`src/rtl/vlsu_cam_alloc_ctrl_if.sv`:
```
// Bundled allocation, retire, lookup, response and CAM-side signals of vlsu_cam_alloc_ctrl.
// The slave modport is the controller's view; master is the requester/CAM side.
interface vlsu_cam_alloc_ctrl_if #(
  parameter int WIDTH   = 50,
  parameter int DEPTH   = 32,
  parameter int READ    = 3,
  parameter int ADDRESS = $clog2(DEPTH)
);

  logic                              alloc_valid_i;
  logic [WIDTH-1:0]                  alloc_data_i;
  logic                              alloc_ready_o;
  logic [ADDRESS-1:0]                alloc_addr_o;
  logic                              retire_i;
  logic                              flush_i;
  logic [READ-1:0]                   lookup_valid_i;
  logic [READ-1:0][WIDTH-1:0]        lookup_data_i;
  logic [READ-1:0]                   rsp_valid_o;
  logic [READ-1:0]                   rsp_hit_o;
  logic [READ-1:0][ADDRESS-1:0]      rsp_addr_o;
  logic                              cam_write_o;
  logic [ADDRESS-1:0]                cam_write_addr_o;
  logic [WIDTH-1:0]                  cam_write_data_o;
  logic [ADDRESS-1:0]                cam_head_o;
  logic [READ-1:0][DEPTH-1:0]        cam_enable_o;
  logic [READ-1:0]                   cam_read_o;
  logic [READ-1:0][WIDTH-1:0]        cam_read_data_o;
  logic [READ-1:0]                   cam_match_i;
  logic [READ-1:0][ADDRESS-1:0]      cam_match_addr_i;
  logic [ADDRESS:0]                  count_o;
  logic                              full_o;
  logic                              empty_o;

  modport slave (
    input  alloc_valid_i, alloc_data_i, retire_i, flush_i,
    input  lookup_valid_i, lookup_data_i, cam_match_i, cam_match_addr_i,
    output alloc_ready_o, alloc_addr_o, rsp_valid_o, rsp_hit_o, rsp_addr_o,
    output cam_write_o, cam_write_addr_o, cam_write_data_o, cam_head_o,
    output cam_enable_o, cam_read_o, cam_read_data_o, count_o, full_o, empty_o
  );

  modport master (
    output alloc_valid_i, alloc_data_i, retire_i, flush_i,
    output lookup_valid_i, lookup_data_i, cam_match_i, cam_match_addr_i,
    input  alloc_ready_o, alloc_addr_o, rsp_valid_o, rsp_hit_o, rsp_addr_o,
    input  cam_write_o, cam_write_addr_o, cam_write_data_o, cam_head_o,
    input  cam_enable_o, cam_read_o, cam_read_data_o, count_o, full_o, empty_o
  );

endinterface

```
`src/rtl/vlsu_cam_alloc_ctrl.sv`:
```
// Circular allocation controller in front of an external CAM: head/tail/count plus valid mask,
// pass-through lookups with 1-cycle registered responses. Define VLSU_CAM_STATS_EN for hit/miss counters.
module vlsu_cam_alloc_ctrl #(
  parameter int WIDTH   = 50,
  parameter int DEPTH   = 32,
  parameter int READ    = 3,
  parameter int ADDRESS = $clog2(DEPTH)
) (
  input  logic                 clk,
  input  logic                 rst,
  vlsu_cam_alloc_ctrl_if.slave bus
`ifdef VLSU_CAM_STATS_EN
  ,
  output logic [15:0]          hit_cnt_o,
  output logic [15:0]          miss_cnt_o
`endif
);

  localparam logic [ADDRESS:0]   DEPTH_CNT = (ADDRESS+1)'(DEPTH);
  localparam logic [ADDRESS:0]   ONE_CNT   = {{ADDRESS{1'b0}}, 1'b1};
  localparam logic [ADDRESS-1:0] ONE_PTR   = {{(ADDRESS-1){1'b0}}, 1'b1};

  logic [ADDRESS-1:0] head_q, head_d;
  logic [ADDRESS-1:0] tail_q, tail_d;
  logic [ADDRESS:0]   count_q, count_d;
  logic [DEPTH-1:0]   valid_q, valid_d;
  logic [READ-1:0]    rsp_valid_q, rsp_valid_d;

  logic full;
  logic empty;
  logic alloc_fire;
  logic retire_fire;

  assign full        = (count_q == DEPTH_CNT);
  assign empty       = (count_q == '0);
  // Readiness ignores a same-cycle retire so that a full queue never accepts before space is freed.
  assign alloc_fire  = bus.alloc_valid_i && !full && !bus.flush_i;
  assign retire_fire = bus.retire_i && !empty && !bus.flush_i;

  always_comb begin
    head_d  = head_q;
    tail_d  = tail_q;
    count_d = count_q;
    valid_d = valid_q;
    if (bus.flush_i) begin
      head_d  = '0;
      tail_d  = '0;
      count_d = '0;
      valid_d = '0;
    end else begin
      if (alloc_fire) begin
        valid_d[tail_q] = 1'b1;
        tail_d          = tail_q + ONE_PTR;
      end
      if (retire_fire) begin
        valid_d[head_q] = 1'b0;
        head_d          = head_q + ONE_PTR;
      end
      case ({alloc_fire, retire_fire})
        2'b10:   count_d = count_q + ONE_CNT;
        2'b01:   count_d = count_q - ONE_CNT;
        default: count_d = count_q;
      endcase
    end
  end

  // A flush in the lookup cycle kills the response, since the searched entries are gone.
  always_comb begin
    rsp_valid_d = bus.lookup_valid_i & {READ{~bus.flush_i}};
  end

  always_ff @(posedge clk) begin
    if (rst) begin
      head_q      <= '0;
      tail_q      <= '0;
      count_q     <= '0;
      valid_q     <= '0;
      rsp_valid_q <= '0;
    end else begin
      head_q      <= head_d;
      tail_q      <= tail_d;
      count_q     <= count_d;
      valid_q     <= valid_d;
      rsp_valid_q <= rsp_valid_d;
    end
  end

  assign bus.alloc_ready_o    = !full && !bus.flush_i;
  assign bus.alloc_addr_o     = tail_q;
  assign bus.count_o          = count_q;
  assign bus.full_o           = full;
  assign bus.empty_o          = empty;
  assign bus.cam_write_o      = alloc_fire;
  assign bus.cam_write_addr_o = alloc_fire ? tail_q : '0;
  assign bus.cam_write_data_o = alloc_fire ? bus.alloc_data_i : '0;
  assign bus.cam_head_o       = head_q;
  assign bus.cam_read_o       = bus.lookup_valid_i;
  assign bus.cam_read_data_o  = bus.lookup_data_i;
  assign bus.rsp_valid_o      = rsp_valid_q;

  logic [READ-1:0] rsp_hit;
  logic [READ-1:0] rsp_miss;

  // Responses are quiet (hit and address zero) on ports without a pending lookup.
  always_comb begin
    rsp_hit          = '0;
    rsp_miss         = '0;
    bus.rsp_addr_o   = '0;
    bus.cam_enable_o = '0;
    for (int r = 0; r < READ; r++) begin
      rsp_hit[r]          = rsp_valid_q[r] & bus.cam_match_i[r];
      rsp_miss[r]         = rsp_valid_q[r] & ~bus.cam_match_i[r];
      bus.rsp_addr_o[r]   = rsp_valid_q[r] ? bus.cam_match_addr_i[r] : '0;
      bus.cam_enable_o[r] = valid_q;
    end
  end

  assign bus.rsp_hit_o = rsp_hit;

`ifdef VLSU_CAM_STATS_EN
  logic [15:0] hit_cnt_q, hit_cnt_d;
  logic [15:0] miss_cnt_q, miss_cnt_d;
  logic [16:0] hit_sum;
  logic [16:0] miss_sum;

  // Bit 16 of the running sum flags overflow; at most READ is added per cycle so it cannot wrap.
  always_comb begin
    hit_sum  = {1'b0, hit_cnt_q};
    miss_sum = {1'b0, miss_cnt_q};
    for (int r = 0; r < READ; r++) begin
      hit_sum  = hit_sum + {16'd0, rsp_hit[r]};
      miss_sum = miss_sum + {16'd0, rsp_miss[r]};
    end
    hit_cnt_d  = hit_sum[16] ? 16'hFFFF : hit_sum[15:0];
    miss_cnt_d = miss_sum[16] ? 16'hFFFF : miss_sum[15:0];
    if (bus.flush_i) begin
      hit_cnt_d  = '0;
      miss_cnt_d = '0;
    end
  end

  always_ff @(posedge clk) begin
    if (rst) begin
      hit_cnt_q  <= '0;
      miss_cnt_q <= '0;
    end else begin
      hit_cnt_q  <= hit_cnt_d;
      miss_cnt_q <= miss_cnt_d;
    end
  end

  assign hit_cnt_o  = hit_cnt_q;
  assign miss_cnt_o = miss_cnt_q;
`endif

endmodule
```
`src/flat_wrapper.sv`:
```
// flat-port wrapper written by rule: the top's interface ports become plain ports
module vlsu_cam_alloc_ctrl_flat 
#(
  parameter int WIDTH   = 50,
  parameter int DEPTH   = 32,
  parameter int READ    = 3,
  parameter int ADDRESS = $clog2(DEPTH)
)
  (clk, rst, bus_alloc_valid_i, bus_alloc_data_i, bus_retire_i, bus_flush_i, bus_lookup_valid_i, bus_lookup_data_i, bus_cam_match_i, bus_cam_match_addr_i, bus_alloc_ready_o, bus_alloc_addr_o, bus_rsp_valid_o, bus_rsp_hit_o, bus_rsp_addr_o, bus_cam_write_o, bus_cam_write_addr_o, bus_cam_write_data_o, bus_cam_head_o, bus_cam_enable_o, bus_cam_read_o, bus_cam_read_data_o, bus_count_o, bus_full_o, bus_empty_o);
  vlsu_cam_alloc_ctrl_if #(.WIDTH(WIDTH), .DEPTH(DEPTH), .READ(READ), .ADDRESS(ADDRESS)) bus_i ();
  input  logic clk;
  input  logic rst;
  input wire logic [$bits(bus_i.alloc_valid_i)-1:0] bus_alloc_valid_i;
  input wire logic [$bits(bus_i.alloc_data_i)-1:0] bus_alloc_data_i;
  input wire logic [$bits(bus_i.retire_i)-1:0] bus_retire_i;
  input wire logic [$bits(bus_i.flush_i)-1:0] bus_flush_i;
  input wire logic [$bits(bus_i.lookup_valid_i)-1:0] bus_lookup_valid_i;
  input wire logic [$bits(bus_i.lookup_data_i)-1:0] bus_lookup_data_i;
  input wire logic [$bits(bus_i.cam_match_i)-1:0] bus_cam_match_i;
  input wire logic [$bits(bus_i.cam_match_addr_i)-1:0] bus_cam_match_addr_i;
  output wire logic [$bits(bus_i.alloc_ready_o)-1:0] bus_alloc_ready_o;
  output wire logic [$bits(bus_i.alloc_addr_o)-1:0] bus_alloc_addr_o;
  output wire logic [$bits(bus_i.rsp_valid_o)-1:0] bus_rsp_valid_o;
  output wire logic [$bits(bus_i.rsp_hit_o)-1:0] bus_rsp_hit_o;
  output wire logic [$bits(bus_i.rsp_addr_o)-1:0] bus_rsp_addr_o;
  output wire logic [$bits(bus_i.cam_write_o)-1:0] bus_cam_write_o;
  output wire logic [$bits(bus_i.cam_write_addr_o)-1:0] bus_cam_write_addr_o;
  output wire logic [$bits(bus_i.cam_write_data_o)-1:0] bus_cam_write_data_o;
  output wire logic [$bits(bus_i.cam_head_o)-1:0] bus_cam_head_o;
  output wire logic [$bits(bus_i.cam_enable_o)-1:0] bus_cam_enable_o;
  output wire logic [$bits(bus_i.cam_read_o)-1:0] bus_cam_read_o;
  output wire logic [$bits(bus_i.cam_read_data_o)-1:0] bus_cam_read_data_o;
  output wire logic [$bits(bus_i.count_o)-1:0] bus_count_o;
  output wire logic [$bits(bus_i.full_o)-1:0] bus_full_o;
  output wire logic [$bits(bus_i.empty_o)-1:0] bus_empty_o;
  assign bus_i.alloc_valid_i = bus_alloc_valid_i;
  assign bus_i.alloc_data_i = bus_alloc_data_i;
  assign bus_i.retire_i = bus_retire_i;
  assign bus_i.flush_i = bus_flush_i;
  assign bus_i.lookup_valid_i = bus_lookup_valid_i;
  assign bus_i.lookup_data_i = bus_lookup_data_i;
  assign bus_i.cam_match_i = bus_cam_match_i;
  assign bus_i.cam_match_addr_i = bus_cam_match_addr_i;
  assign bus_alloc_ready_o = bus_i.alloc_ready_o;
  assign bus_alloc_addr_o = bus_i.alloc_addr_o;
  assign bus_rsp_valid_o = bus_i.rsp_valid_o;
  assign bus_rsp_hit_o = bus_i.rsp_hit_o;
  assign bus_rsp_addr_o = bus_i.rsp_addr_o;
  assign bus_cam_write_o = bus_i.cam_write_o;
  assign bus_cam_write_addr_o = bus_i.cam_write_addr_o;
  assign bus_cam_write_data_o = bus_i.cam_write_data_o;
  assign bus_cam_head_o = bus_i.cam_head_o;
  assign bus_cam_enable_o = bus_i.cam_enable_o;
  assign bus_cam_read_o = bus_i.cam_read_o;
  assign bus_cam_read_data_o = bus_i.cam_read_data_o;
  assign bus_count_o = bus_i.count_o;
  assign bus_full_o = bus_i.full_o;
  assign bus_empty_o = bus_i.empty_o;
  vlsu_cam_alloc_ctrl #(.WIDTH(WIDTH), .DEPTH(DEPTH), .READ(READ), .ADDRESS(ADDRESS)) u_core (.clk(clk), .rst(rst), .bus(bus_i));
endmodule
```
`config.mk`:
```
export PLATFORM = asap7
export DESIGN_NAME = vlsu_cam_alloc_ctrl_flat
export DESIGN_NICKNAME = d
export VERILOG_FILES = /design/src/rtl/vlsu_cam_alloc_ctrl_if.sv /design/src/rtl/vlsu_cam_alloc_ctrl.sv /design/src/flat_wrapper.sv
export SDC_FILE = /design/constraint.sdc
export NUM_CORES = 1
export LEC_CHECK = 0
export BUFFER_PORTS_ARGS = -buffer_cell BUFx2_ASAP7_75t_R
export CORE_AREA = 1 1 18.6 18.8
export CORNER = BC
export DETAILED_ROUTE_END_ITERATION = 10
export DIE_AREA = 0 0 19.6 19.8
export PLACE_DENSITY_LB_ADDON = 0.3
export SYNTH_ARGS = -nofsm -noshare
export SYNTH_HDL_FRONTEND = slang
export SYNTH_SLANG_ARGS = --single-unit
```
`constraint.sdc`:
```
# times in ps, capacitances in fF
create_clock -name clk -period 253 [get_ports clk]
set_input_delay 12.65 -clock clk [delete_from_list [all_inputs] [get_ports clk]]
set_output_delay 12.65 -clock clk [all_outputs]
set_load 10 [all_outputs]
```
==> flow_summary.ini, run 1 <==
[run_status]
status = completed

[detailed_routing]
avgViaCountPerCell = 6.44
routed_wl_mm = 2.01
drc = 0
avgRoutedWirePerCell_um = 2.51
detail-route-antenna-nets = 0
via_count = 5136
dr.pass1.iters = 2
drt_iter0_markers = 101

[placed_design]
placed_cell_area_um2 = 67.6
gp_congestion = 0.594
dp_hpwl_mm = 1.69
port_buffers = 270

[floorplan]
ioPinCount = 571
fp.dieH_um = 19.8
initial_core_util = 0.197
core_um2 = 308
die_area_um2 = 388
fp-row-count = 65
fp.dieW_um = 19.6

[pwr]
peakVddDrop_v = 0.00295
leakage_nw = 50.1
report.power.total_uw = 725
power_density_nw_per_um2 = 10200

[worst_setup_path]
slowest_stage = DFFHQNx1
reg2reg_depth = 10
critPathKind = reg2out
r2r_setup_slack_ps = 11
worstPathArrival_ps = 231
max_stage_delay_ps = 44
cp-end-kind = output port
crit_chain = AND5x2, AO211x2, INVx5, BUFx12f, AND2x2, BUFx3
path_buf_inv = 3
critical-path-top-delay-family = simple AND/OR/NAND/NOR gates
worst_setup_path_start_kind = flip-flop
r2r_start = u_core.bus.count_o[0]
cp_num_cells = 6
reg2reg_to = u_core.bus.count_o[2]
crit_fanout = 28
crit_required_ps = 240

[clock_tree]
ctsHtreeMaxLevel = 2
cts_buffers = 5
ctsRootBufferMaster = BUFx4
cts_sinks = 51
clock_path_buffers = 2
clk_pin_slew_ps = 23
clk_latency_ps = 45
cts_tree = done

[grt]
grt-ovfl-total = 0
grt_pass1_vias = 4597
grt_max_degree = 29
gr-usage-all-layers = 0.0575
grt_pass1_wl_mm = 2.73

[sta]
fmax_mhz = 4100
hold_violations = 0
worstMarginPinSlew_ps = 81.8
fin_hold_ws_ps = 2.07
setup_viol = 0
skew_ps = 2.60
relSlewSlack = 0.745
rsz0062_at_grt = false
slew_viol_final = 0
min_period_ps = 244
finalCritPeriodShare = 0.964

[yosys]
syn-num-nets = 831
synth-seq-cells = 51
synthCells = 604
syn_area_um2 = 60.6
yosysWarnings = 1
synth_area_per_cell_um2 = 0.100
synth_seq_area_share = 0.246
synth.distinct_cells = 29

[finish]
synthToLayoutAreaGrowth_pct = 17.0
layout-drive-gt1-share = 0.644
fin_area_um2 = 70.9
most-common-layout-cells = 228 x BUFx2, 85 x AND2x2, 66 x BUFx3
num-nets-final = 894
final_common_cell = BUFx2
fillers = 1416
regArea_um2 = 14.9
diodes = 0
multi_input_area_um2 = 25.3

[worst_hold_path]
hold_class = in2reg
hold_end = u_core.bus.count_o[5]
min_path_cells = 4
worstHoldStart = bus_alloc_valid_i

[job]
cap_violations = 0
## Yosys cell counts, drive strengths merged
library cell	count	area (um2)
NOR2	4	0.350
AND2	85	7.44
AND5	3	0.525
NAND2	13	1.14
FA	1	0.204
OR5	4	0.467
NOR3	3	0.481
AO211	2	0.467
XNOR2	4	0.642
AO21	16	1.40
AOI211	1	0.175
DFFHQN	51	14.9
OAI21	20	2.33
OR3	28	2.45
AND3	22	1.92
AOI21	6	0.700
OA211	27	3.15
OA21	1	0.102
OR4	8	0.816
AOI22	1	0.146
BUF	241	17.7
AO22	1	0.146
OR2	2	0.175
INV	59	2.62
AO32	1	0.117
## worst max path at each step
stage	start	end	slack, ps
2_1_floorplan	u_core.bus.count_o[2]	u_core.bus.count_o[2]	-12
3_3_place_gp	u_core.bus.count_o[3]	u_core.bus.count_o[2]	20
3_5_place_dp	u_core.bus.count_o[3]	u_core.bus.count_o[2]	21
4_1_cts	u_core.bus.count_o[3]	bus_cam_write_data_o[41]	0.004
5_1_grt	u_core.bus.count_o[0]	u_core.bus.count_o[2]	0.6
6_report	u_core.bus.count_o[0]	bus_cam_write_data_o[24]	9
## where the power goes
part / leakage (nW) / switching [mW] / internal, mW
combinational: 40.7 / 0.120 / 0.0767
clock: 1.01 / 0.110 / 0.113
sequential: 8.41 / 0.00159 / 0.304
## flip-flops by register name (all words and copies together), names as in the netlist
name,cells
u_core.bus.rsp_valid_o,3
u_core.bus.cam_head_o,5
u_core.bus.alloc_addr_o,5
u_core.valid_q,32
u_core.bus.count_o,6
## per-stage QoR
step	setup TNS, ps	setup slack [ps]	utilization	cells
final	0	9.03	0.230	798
after global routing	0	0.573	0.230	798
after CTS	0	0.00439	0.228	793
after detailed placement	0	20.7	0.219	776
after global placement	0	19.7	0.219	776
after floorplan	-19.9	-11.6	-	604
## metal layers
metal	GRT usage	routed length [um]
M3	0.0833	665
M2	0.117	706
M7	0	0
M5	0.0333	262
M6	0.0109	30
M4	0.0506	341
## what timing repair did
item | CTS | global route
setup buffers | 1 | 5
pin swaps | 0 | 1
setup endpoints to repair | 51 | 50
hold buffers | 8 | 0
gates resized for setup | 41 | 14
hold endpoints to repair | 4 | 0
## layout make-up
type,instances,share of cell area
inverters,59,0.0374
flip-flops and latches,51,0.210
repair buffers,297,0.325
multi-input cells,253,0.357
well taps,130,0.0535
clock inverters,1,0.00144
clock buffers,7,0.0150
## worst register-to-register path, delay by kind of cell (launching register included)
| family | cells | stage delay, ps |
|---|---|---|
| AND/OR/NAND/NOR | 4 | 102 |
| buffers and inverters | 3 | 42 |
| flip-flops | 1 | 44 |
| AO/OA/AOI/OAI | 2 | 23 |
| adder cells (fa/ha/maj) | 1 | 26 |
## kinds of logic (layout without fill, tap and decap cells)
| group | count (synthesis) | in the layout | share of synthesized area |
|---|---|---|---|
| AO/OA/AOI/OAI | 76 | 76 | 0.144 |
| AND/OR/NAND/NOR | 172 | 172 | 0.260 |
| buffers and inverters | 300 | 364 | 0.336 |
| flip-flops | 51 | 51 | 0.246 |
| adder cells (fa/ha/maj) | 1 | 1 | 0.00337 |
| XOR/XNOR | 4 | 4 | 0.0106 |
Note: power is estimated with default switching activity, not from simulation.
==> run 2, diff against run 1 <==
REMOVE_ABC_BUFFERS = 1   (was default)
==> run 2 against run 1 <==
Net effect: die area stayed put; sequential cell count stayed put; critical path type unchanged; maximum frequency is 0.52% higher; largest power group unchanged; worst hold slack better by 0.079 ps; cell area is 0.45% lower; critical endpoint is now bus_cam_write_data_o[28]; global-route usage is 10 points higher; utilization is 0.10 points lower; total power is 1.9% lower.
==> flow_summary.ini, run 2 (synthesis gave the netlist of run 1 again) <==
[sta]
min_period_ps = 243
setup_viol = 0
finalCritPeriodShare = 0.959
worstMarginPinSlew_ps = 90.6
skew_ps = 2.35
slew_viol_final = 0
fmax_mhz = 4120
fin_hold_ws_ps = 2.15
relSlewSlack = 0.717
hold_violations = 0
rsz0062_at_grt = false
setup_ws_ps = 10.3

[job]
cap_violations = 0

[detailed_routing]
detail-route-antenna-nets = 0
avgRoutedWirePerCell_um = 6.78
drt_iter0_markers = 130
via_count = 5420
dr.pass1.iters = 3
routed_wl_mm = 5.41
avgViaCountPerCell = 6.80
drc = 0

[finish]
num-nets-final = 894
layout-drive-gt1-share = 0.642
stdcell_count = 797
fin_area_um2 = 70.6
finish.utilization = 0.229
most-common-layout-cells = 240 x BUFx2, 85 x AND2x2, 58 x INVx1
largest_reg_flops = 32
largest_register = u_core.valid_q
diodes = 0
synthToLayoutAreaGrowth_pct = 16.5
final_common_cell = BUFx2

[worst_setup_path]
crit_required_ps = 240
cp-startpoint = u_core.bus.count_o[3]
critPathKind = reg2out
crit_fanout = 21
r2r_start = u_core.bus.count_o[3]
cp-end-kind = output port
worstPathArrival_ps = 230
worst_setup_path_start_kind = flip-flop

[grt]
gr-usage-all-layers = 0.161
grt_max_degree = 47
grt-ovfl-total = 0
grt_pass1_vias = 4584
grt_pass1_wl_mm = 6.18

[worst_hold_path]
hold_class = in2reg
worstHoldStart = bus_alloc_valid_i

[placed_design]
place_ws_ps = 16.9
gp_congestion = 0.723
port_buffers = 270
placed_cell_area_um2 = 67.4
dp_hpwl_mm = 5.04
dp_cells = 774

[pwr]
power_density_nw_per_um2 = 10100
leakage_nw = 49.6
peakVddDrop_v = 0.00305

[run_status]
status = completed

[floorplan]
fp-row-count = 65
ioPinCount = 571
fp.dieW_um = 19.6
core_um2 = 308
initial_core_util = 0.197
fp.dieH_um = 19.8
die_area_um2 = 388

[clock_tree]
clk_latency_ps = 44
cts_sinks = 51
cts_tree = done
ctsHtreeMaxLevel = 2
cts_buffers = 5
ctsRootBufferMaster = BUFx4
clk_pin_slew_ps = 22
clock_path_buffers = 2
## run 2: changes by cell type in the layout (fill, tap and decap cells not counted), sizes merged
cell  delta
BUF      -2
INV      +1
## run 2: layer usage
layer | wire length, um | GRT usage
M7 | 3 | 0
M6 | 114 | 0.0345
M5 | 2050 | 0.363
M4 | 1570 | 0.258
M3 | 711 | 0.0871
M2 | 964 | 0.157
## run 2: where the power goes
part,internal (mW),switching [mW],total [mW]
sequential,0.304,0.00151,0.305
clock,0.103,0.106,0.209
combinational,0.0746,0.122,0.197
## run 2: layout make-up
class	instances	area [um2]
fill	1422	237
timing repair inverter	1	0.0875
timing repair buffer	296	22.8
clock inverter	1	0.0729
clock buffer	6	0.948
inverter	59	2.65
tap	130	3.79
multi-input combinational	253	25.3
sequential	51	14.9
## run 2: per-stage QoR
stage | power [mW] | setup TNS, ps
after detailed placement | 0.501 | 0
final | 0.711 | 0
after global routing | 0.728 | 0
after CTS | 0.711 | 0
after global placement | 0.502 | 0
after floorplan | 0.435 | -234
## run 2: critical path: stages (launching register included)
cell and delay [ps]:
DFFHQNx1 43, AND5x2 36, AO211x2 29, INVx6 10
BUFx12f 18, AND2x2 18, BUFx3 20
## run 2: what timing repair did
item | in CTS | in global routing
pin swaps | 0 | 1
gates cloned | 1 | 1
setup buffers | 0 | 3
setup endpoints to repair | 42 | 41
endpoints found under the hold margin | 4 | 0
hold buffers | 11 | 0
gates resized for setup | 48 | 0
## run 2: path summary, 6_finish.rpt
| kind | endpoint | slack, ps | cells past startpoint |
|---|---|---|---|
| worst max-delay path | bus_cam_write_data_o[28] | 10 | 6 |
| worst min register to register | u_core.valid_q[29] | 41 | 1 |
| worst max register to register | u_core.bus.count_o[2] | 12 | 10 |
| worst min-delay path | u_core.bus.count_o[5] | 2 | 4 |
